**src/rtl/count_run_pkg.sv**
```systemverilog
// count_run_pkg: shared types and constants for the
// counting-run controller and its gate timer.
package count_run_pkg;

  typedef enum logic [2:0] {
    IDLE  = 3'd0,
    CLEAR = 3'd1,
    RUN   = 3'd2,
    LATCH = 3'd3,
    DONE  = 3'd4
  } run_state_t;

  localparam logic [31:0] CNT_MAX = 32'hFFFF_FFFF;
  localparam int CH_DEFAULT_NCH = 32;

endpackage

```
**src/rtl/count_run_ctrl_gate_timer.sv**
```systemverilog
// run_gate_timer: latched gate length plus saturating
// count of cycles the gate has been open.
//  clk, reset   : clock, sync active-high reset
//  load         : capture gate_len (run accepted)
//  gate_len     : run length, 0 = unlimited
//  clr          : zero the cycle counter
//  inc          : count one open-gate cycle
//  run_cycles   : open-gate cycles so far
//  expire       : current cycle is the last of the run
module run_gate_timer
  import count_run_pkg::*;
(
  input  logic        clk,
  input  logic        reset,
  input  logic        load,
  input  logic [31:0] gate_len,
  input  logic        clr,
  input  logic        inc,
  output logic [31:0] run_cycles,
  output logic        expire
);

  logic [31:0] gate_q, gate_d;
  logic [31:0] cyc_q, cyc_d;

  always_comb begin
    gate_d = gate_q;
    cyc_d  = cyc_q;
    if (load) gate_d = gate_len;
    if (clr) begin
      cyc_d = '0;
    end else if (inc && cyc_q != CNT_MAX) begin
      cyc_d = cyc_q + 32'd1;
    end
  end

  always_ff @(posedge clk) begin
    if (reset) begin
      gate_q <= '0;
      cyc_q  <= '0;
    end else begin
      gate_q <= gate_d;
      cyc_q  <= cyc_d;
    end
  end

  // Fires in the Nth open cycle, so the gate is open exactly N cycles.
  // At saturation cyc_q+1 wraps to 0, which never matches a nonzero gate.
  assign expire     = (gate_q != '0) && (cyc_q + 32'd1 == gate_q);
  assign run_cycles = cyc_q;

endmodule

```
**src/rtl/count_run_ctrl.sv**
```systemverilog
// count_run_ctrl: sequences one counting run (clear, gate, close)
// and snapshots all channels into a CPU-readable shadow bank.
//  clk, reset          : clock, sync active-high reset
//  cmd_start/cmd_abort : 1-cycle command pulses
//  gate_len            : run length in cycles, 0 = unlimited
//  stop_step           : level; rising edge ends the run
//  ch_count            : live counters, ch i at [i*CW +: CW]
//  cnt_clr/cnt_en      : counter clear pulse / count gate
//  rd_sel/rd_data      : registered shadow readout
//  run_cycles          : open-gate cycles of last run
//  busy/done/aborted   : run status
module count_run_ctrl
  import count_run_pkg::*;
#(
  parameter int NCH  = CH_DEFAULT_NCH,
  parameter int CW   = 32,
  parameter int SELW = 5
) (
  input  logic              clk,
  input  logic              reset,
  input  logic              cmd_start,
  input  logic              cmd_abort,
  input  logic [31:0]       gate_len,
  input  logic              stop_step,
  input  logic [NCH*CW-1:0] ch_count,
  output logic              cnt_clr,
  output logic              cnt_en,
  input  logic [SELW-1:0]   rd_sel,
  output logic [CW-1:0]     rd_data,
  output logic [31:0]       run_cycles,
  output logic              busy,
  output logic              done,
  output logic              aborted
);

  run_state_t state_q, state_d;
  logic       stop_prev_q, stop_prev_d;
  logic       done_q, done_d;
  logic       aborted_q, aborted_d;
  logic [CW-1:0] shadow_q [NCH];
  logic [CW-1:0] shadow_d [NCH];
  logic [CW-1:0] rd_data_q, rd_data_d;

  logic start_ok;
  logic stop_rise;
  logic expire;

  // Abort beats a simultaneous start only from IDLE.
  assign start_ok = cmd_start &&
    ((state_q == IDLE && !cmd_abort) || state_q == DONE);

  assign stop_rise = stop_step && !stop_prev_q;

  always_comb begin
    state_d     = state_q;
    done_d      = done_q;
    aborted_d   = aborted_q;
    shadow_d    = shadow_q;
    // Sampled every cycle, including CLEAR, so a level already
    // high when the run starts is not mistaken for an edge.
    stop_prev_d = stop_step;
    unique case (state_q)
      IDLE, DONE: begin
        if (start_ok) begin
          state_d   = CLEAR;
          done_d    = 1'b0;
          aborted_d = 1'b0;
        end
      end
      CLEAR: state_d = RUN;
      RUN: begin
        if (cmd_abort) begin
          state_d   = IDLE;
          aborted_d = 1'b1;
        end else if (stop_rise || expire) begin
          state_d = LATCH;
        end
      end
      LATCH: begin
        state_d = DONE;
        done_d  = 1'b1;
        for (int i = 0; i < NCH; i++) begin
          shadow_d[i] = ch_count[i*CW +: CW];
        end
      end
      default: state_d = IDLE;
    endcase
  end

  // During LATCH read the incoming value so rd_data changes only
  // at the snapshot edge and stays stable in DONE.
  always_comb begin
    rd_data_d = '0;
    if (32'(rd_sel) < NCH) begin
      if (state_q == LATCH) begin
        rd_data_d = ch_count[32'(rd_sel)*CW +: CW];
      end else begin
        rd_data_d = shadow_q[rd_sel];
      end
    end
  end

  always_ff @(posedge clk) begin
    if (reset) begin
      state_q     <= IDLE;
      stop_prev_q <= 1'b0;
      done_q      <= 1'b0;
      aborted_q   <= 1'b0;
      rd_data_q   <= '0;
      for (int i = 0; i < NCH; i++) begin
        shadow_q[i] <= '0;
      end
    end else begin
      state_q     <= state_d;
      stop_prev_q <= stop_prev_d;
      done_q      <= done_d;
      aborted_q   <= aborted_d;
      rd_data_q   <= rd_data_d;
      shadow_q    <= shadow_d;
    end
  end

  run_gate_timer u_timer (
    .clk        (clk),
    .reset      (reset),
    .load       (start_ok),
    .gate_len   (gate_len),
    .clr        (state_q == CLEAR),
    .inc        (state_q == RUN),
    .run_cycles (run_cycles),
    .expire     (expire)
  );

  assign cnt_clr = (state_q == CLEAR);
  assign cnt_en  = (state_q == RUN);
  assign busy    = (state_q == CLEAR) || (state_q == RUN) ||
                   (state_q == LATCH);
  assign done    = done_q;
  assign aborted = aborted_q;
  assign rd_data = rd_data_q;

endmodule
```
**config.mk**
```make
export PLATFORM = asap7
export DESIGN_NAME = count_run_ctrl
export DESIGN_NICKNAME = d
export VERILOG_FILES = /design/src/rtl/count_run_pkg.sv /design/src/rtl/count_run_ctrl_gate_timer.sv /design/src/rtl/count_run_ctrl.sv
export SDC_FILE = /design/constraint.sdc
export NUM_CORES = 2
export LEC_CHECK = 0
export ABC_AREA = 1
export BUFFER_PORTS_ARGS = -buffer_cell BUFx2_ASAP7_75t_R
export CORE_MARGIN = 1.5
export CORE_UTILIZATION = 59
export CORNER = TC
export CTS_CLUSTER_DIAMETER = 5
export CTS_CLUSTER_SIZE = 30
export DETAILED_ROUTE_END_ITERATION = 8
export PLACE_DENSITY = 0.92
export RECOVER_POWER = 50
export SYNTH_ARGS = -nofsm -noshare
export SYNTH_HDL_FRONTEND = slang
export SYNTH_SLANG_ARGS = --single-unit
```
**constraint.sdc**
```tcl
# times in ps, capacitances in fF
create_clock -name clk -period 504 [get_ports clk]
set_input_delay 25.2 -clock clk [delete_from_list [all_inputs] [get_ports clk]]
set_output_delay 25.2 -clock clk [all_outputs]
set_load 5 [all_outputs]
```
Word level (Yosys, flattened, before mapping)
Index checks and enable logic that the tools add are counted.

Bits in registers: 1126. Bits of input ports: 1066. Output and inout bits: 69. Word-level logic and storage cells: 84.

$add $sub $neg: 1. Magnitude comparators: 1. Eq/ne operators: 9. Shift operators: 1. Multiplexer cells: 12. Bitwise gates (word level): 1. Reductions and logical operators: 20.

Operators by type and width (count): $shiftx 1024x11->32 (1); $bmux 32 s5 (1); $mux 32 (3); $add 32x1->32 const B (1); $eq 32x32->1 (1); $ne 32x32->1 const B (1); $reduce_bool 32->1 (1); $pmux 3 s4 (1); $mux 3 (3); $eq 3x2->1 const B (2); $ge 6x6->1 const B (1); $not 5->6 (1); $logic_and 1x1->1 (5); $logic_or 1x1->1 (4); $ne 2x2->1 const B (2); $pmux 1 s2 (2); $reduce_and 2->1 (2); $reduce_bool 2->1 (2); $reduce_or 2->1 (2); $eq 3x1->1 const B (1); $eq 3x3->1 const B (1); $logic_not 3->1 (1); $ne 3x3->1 const B (1); $reduce_and 3->1 (1); other kinds (2) (4).

Logic depth before layout (Yosys ltp)
Word-level depth: 7. Depth in mapped cells: 16. Mapped depth without buffers: 14.

Cells and area by module
From an unflattened synthesis, not the netlist that was laid out.

Cell total of the unflattened synthesis: 8899. Area, all modules: 1089.272 um2.

Modules (own cells, without submodules): count_run_ctrl (times used 1, cells an instance 8320, area an instance 1021.125 um2, seq. area each 309.679 um2); run_gate_timer (times used 1, cells an instance 579, area an instance 68.147 um2, seq. area each 18.662 um2).

Least setup slack after synthesis
No wires, ideal clock.

Path type: register to register. Start: register u_timer.cyc_q[7] (netlist: u_timer.run_cycles[7]). End: register state_q[2]. Setup time: 21.5 ps. Arrival time: 356.1 ps. Required time: 482.5 ps. Slack: 126.4 ps. Cell stages (with the launch flop): 14. Path buffers: 0. Clock period less this slack: 377.6 ps. Cell sequence: DFFHQNx1 > NOR2x1 > NAND2x1 > NOR2x1 > NAND2x2 > OAI21x1 > NAND2x2 > XOR2x1 > NOR2x1 > NAND2x1 > NOR3x1 > AOI21x1 > OAI21x1 > AOI21x1.

Cells in the longest elaborated chain, start to end: 6.

RTL lines: start: declaration (RTL line count_run_ctrl_gate_timer.sv:24) `logic [31:0] cyc_q, cyc_d;`; start signal: assignment (RTL line count_run_ctrl_gate_timer.sv:43) `cyc_q <= cyc_d;`; $add 32x1->32 (RTL line count_run_ctrl_gate_timer.sv:49) `assign expire = (gate_q != '0) && (cyc_q + 32'd1 == gate_q);`; $eq 32x32->1 (RTL line count_run_ctrl_gate_timer.sv:49); $logic_and 1x1->1 (RTL line count_run_ctrl_gate_timer.sv:49); $logic_or 1x1->1 (RTL line count_run_ctrl.sv:75) `end else if (stop_rise || expire) begin`; $ne 3x3->1 (no line); $reduce_and 2->1 (no line); end signal: assignment (RTL line count_run_ctrl.sv:114) `state_q <= state_d;`; end: declaration (RTL line count_run_ctrl.sv:36) `run_state_t state_q, state_d;`.

Every way passes these cells. A chain may end at the register's enable or synchronous reset.

Final worst setup path
Start: register state_q[1]. End: register shadow_q[862] in the netlist's numbering.

Cells in the longest elaborated chain, start to end: 1.

RTL lines: $eq 3x2->1 (RTL line count_run_ctrl.sv:62) `unique case (state_q)`; end signal: assignment (RTL line count_run_ctrl.sv:119) `shadow_q <= shadow_d;`; end: declaration (RTL line count_run_ctrl.sv:40) `logic [CW-1:0] shadow_q [NCH];`.

Every way passes these cells.

==> qor.yml <==
outcome:
  status: "finished with violations"
  violations: "hold timing, capacitance limit, slew limit, setup timing"
floorplanning:
  row_count: 151
  dieArea_um2: 1930
  die_w_um: 43.9
  die_y_um: 43.9
  io_pins: 1135
  core_um2: 1670
  start_util_pct: 59.3
clock_network:
  holdBufCountCts: 1911
  cts_tree: "built"
  clk_pin_slew_ps: 12
  cts_sinks: 1126
  cts_buffers: 157
  clkLatencyLatePin_ps: 143
  cts_setup_buffers: 0
  clockBufferDepth: 3
  cts_root_buffer: "BUFx8"
  cts_resized: 0
  cts_htree_levels: 4
power_and_ir_drop:
  cellPowerDensity_nw_per_um2: 6770
  peakVddDrop_v: 0.00483
  leakage_nw: 1430
yosys:
  syn_avg_cell_area_um2: 0.118
  yosys_most_used_dff: "DFFHQNx1"
  syn_area_um2: 988
  ys_async_sr_fraction_pct: 0
  synth_area_leaders: "DFFHQNx1, OA21x2, AO21x1"
  synth_cell_types: 38
  synth_top_cell_by_area: "DFFHQNx1"
  ys_warn_count: 1
  syn_nets: 9432
  synth_seq_cells: 1126
  syn_inst: 8366
  netlist.area_leader.share_pct: 33.2
  ys_seq_area_share_pct: 33.2
worst_setup_path:
  r2r_setup_slack_ps: -32
  crit_fanout: 142
  crit_required_ps: 615
  r2r_cells: 7
  critPathCaptureType: "flip-flop"
  crit_arrival_ps: 647
  r2r_end: "shadow_q[862]"
  critPathLaunchType: "flip-flop"
  path_class: "reg -> reg"
  r2r_start: "state_q[1]"
routing:
  ant_nets: 0
  wl_per_cell_um: 4.58
  vias: 136000
  drc: 0
  vias_per_cell: 9.88
  drt_iter0_markers: 6236
  wirelength_um: 63000
  drtPass1Iterations: 7
global_routing:
  grtUsageTotal_pct: 26.2
  busiest_layer: "M3"
  grt_overflow: 0
  m4_usage_pct: 14.3
  grt_max_degree: 143
  gr-usage-m3_pct: 50.2
  grt_pass1_vias: 93900
  grt_pass1_wl_um: 61400
  use_m2_pct: 45.8
timing:
  setup_viol: 19
  fmax_mhz: 1870
  layout_min_cycle_time_ps: 536
  fin_setup_tns_ps: -136
  post-route-period-util_pct: 106
  tightest_slew_ps: 444
  report.final.slew_viol_count: 765
  max-slew-margin-rel_pct: -38.9
  hold_violations: 492
  rsz0062_at_grt: "false"
  setup_slack_ps: -31.5
  holdWs_ps: -23.6
  fin_skew_ps: 26.9
cells_and_area:
  antenna_cells: 0
  final_cell_area_um2: 1430
  stdcell_count: 13800
  nets: 14300
  mostFrequentLayoutCell: "BUFx2"
  drive_above_1_share_pct: 61.2
  layout_common_cells: "BUFx2, OA21x2, AO21x1"
  post-route-util_pct: 85.7
  syn2layout_area_growth_pct: 44.6
placement:
  place_congestion: 0.655
  placed_area_um2: 1050
  dp_cells: 9259
  hpwlAfterDp_um: 25800
  port_buffers: 1134
worst_hold_path:
  whs_path_depth: 5
  holdCritPathClass: "in -> reg"
  hp-start: "ch_count[334]"
  hold_end: "shadow_q[686]"
job:
  maxCapViolations: 2
-- worst max path at each step --
stage	startpoint	end	depth (start not counted)	slack, ps
final	state_q[1]	shadow_q[862]	7	-32
after global routing	state_q[1]	shadow_q[32]	6	6
after CTS	u_timer.run_cycles[1]	u_timer.run_cycles[15]	11	47
after detailed placement	u_timer.run_cycles[1]	u_timer.run_cycles[15]	11	56
after global placement	u_timer.run_cycles[1]	u_timer.run_cycles[15]	11	70
after floorplan	u_timer.run_cycles[7]	state_q[2]	13	126
-- final cells by class --
| cell class | count | area (um^2) |
|---|---|---|
| Multi-Input combinational cell | 5660 | 565 |
| Timing Repair Buffer | 5541 | 414 |
| Sequential cell | 1126 | 328 |
| Fill cell | 3430 | 238 |
| Clock buffer | 218 | 64.4 |
| Inverter | 760 | 33.6 |
| Clock inverter | 73 | 12.3 |
| Tap cell | 378 | 11.0 |
-- logic make-up after synthesis --
| family | after synthesis | synth area share [%] |
|---|---|---|
| buffers and inverters | 1580 | 9.59 |
| flip-flops | 1126 | 33.2 |
| XOR/XNOR | 14 | 0.230 |
| AND/OR/NAND/NOR | 997 | 9.17 |
| AO/OA/AOI/OAI | 4649 | 47.8 |
-- metrics by stage --
| step | worst slack (ps) | total power, mW |
|---|---|---|
| 2_1_floorplan | 126 | 4.06 |
| 3_3_place_gp | 69.9 | 4.44 |
| 3_5_place_dp | 55.8 | 4.45 |
| 4_1_cts | 46.8 | 8.89 |
| 5_1_grt | 5.72 | 9.61 |
| 6_report | -31.5 | 9.68 |
-- cell usage after synthesis, drive strengths merged, types with 10 or more instances --
master / instances
AOI211: 22
AO221: 80
AND3: 82
NAND2: 379
OA21: 2049
OA211: 100
DFFHQN: 1126
AND2: 152
NAND3: 19
AOI21: 695
XOR2: 13
BUF: 820
NOR3: 12
AO32: 35
OR3: 109
INV: 760
OAI21: 127
NOR2: 234
AO21: 1527
OR2: 10
-- sequential cells by signal, summed over array words and instances (netlist names) --
name	cells
rd_data	32
shadow_q	1024
u_timer.run_cycles	32
done	1
state_q	3
u_timer.gate_q	32
stop_prev_q	1
aborted	1
-- worst max-delay path: stages (launching register included) --
cell      delay [ps]
DFFHQNx1          63
INVx1             26
AND3x1            45
INVx4             39
BUFx4            110
AOI21x1           70
OA21x2            41
BUFx2             24
-- report_power, final --
group | total [mW] | switching (mW) | internal, mW | leakage (nW)
sequential | 2.95 | 0.0956 | 2.85 | 247
combinational | 2.26 | 1.19 | 1.07 | 1080
clock | 4.47 | 1.67 | 2.80 | 112
total | 9.68 | 2.96 | 6.72 | 1430
-- per-layer routing --
metal | routed length (um) | vias up
M1 | - | 38600
M2 | 11100 | 60500
M3 | 26000 | 24600
M4 | 12100 | 10500
M5 | 12000 | 1270
M6 | 864 | 368
M7 | 912 | -
No activity file was read; power rests on OpenSTA's default activity.
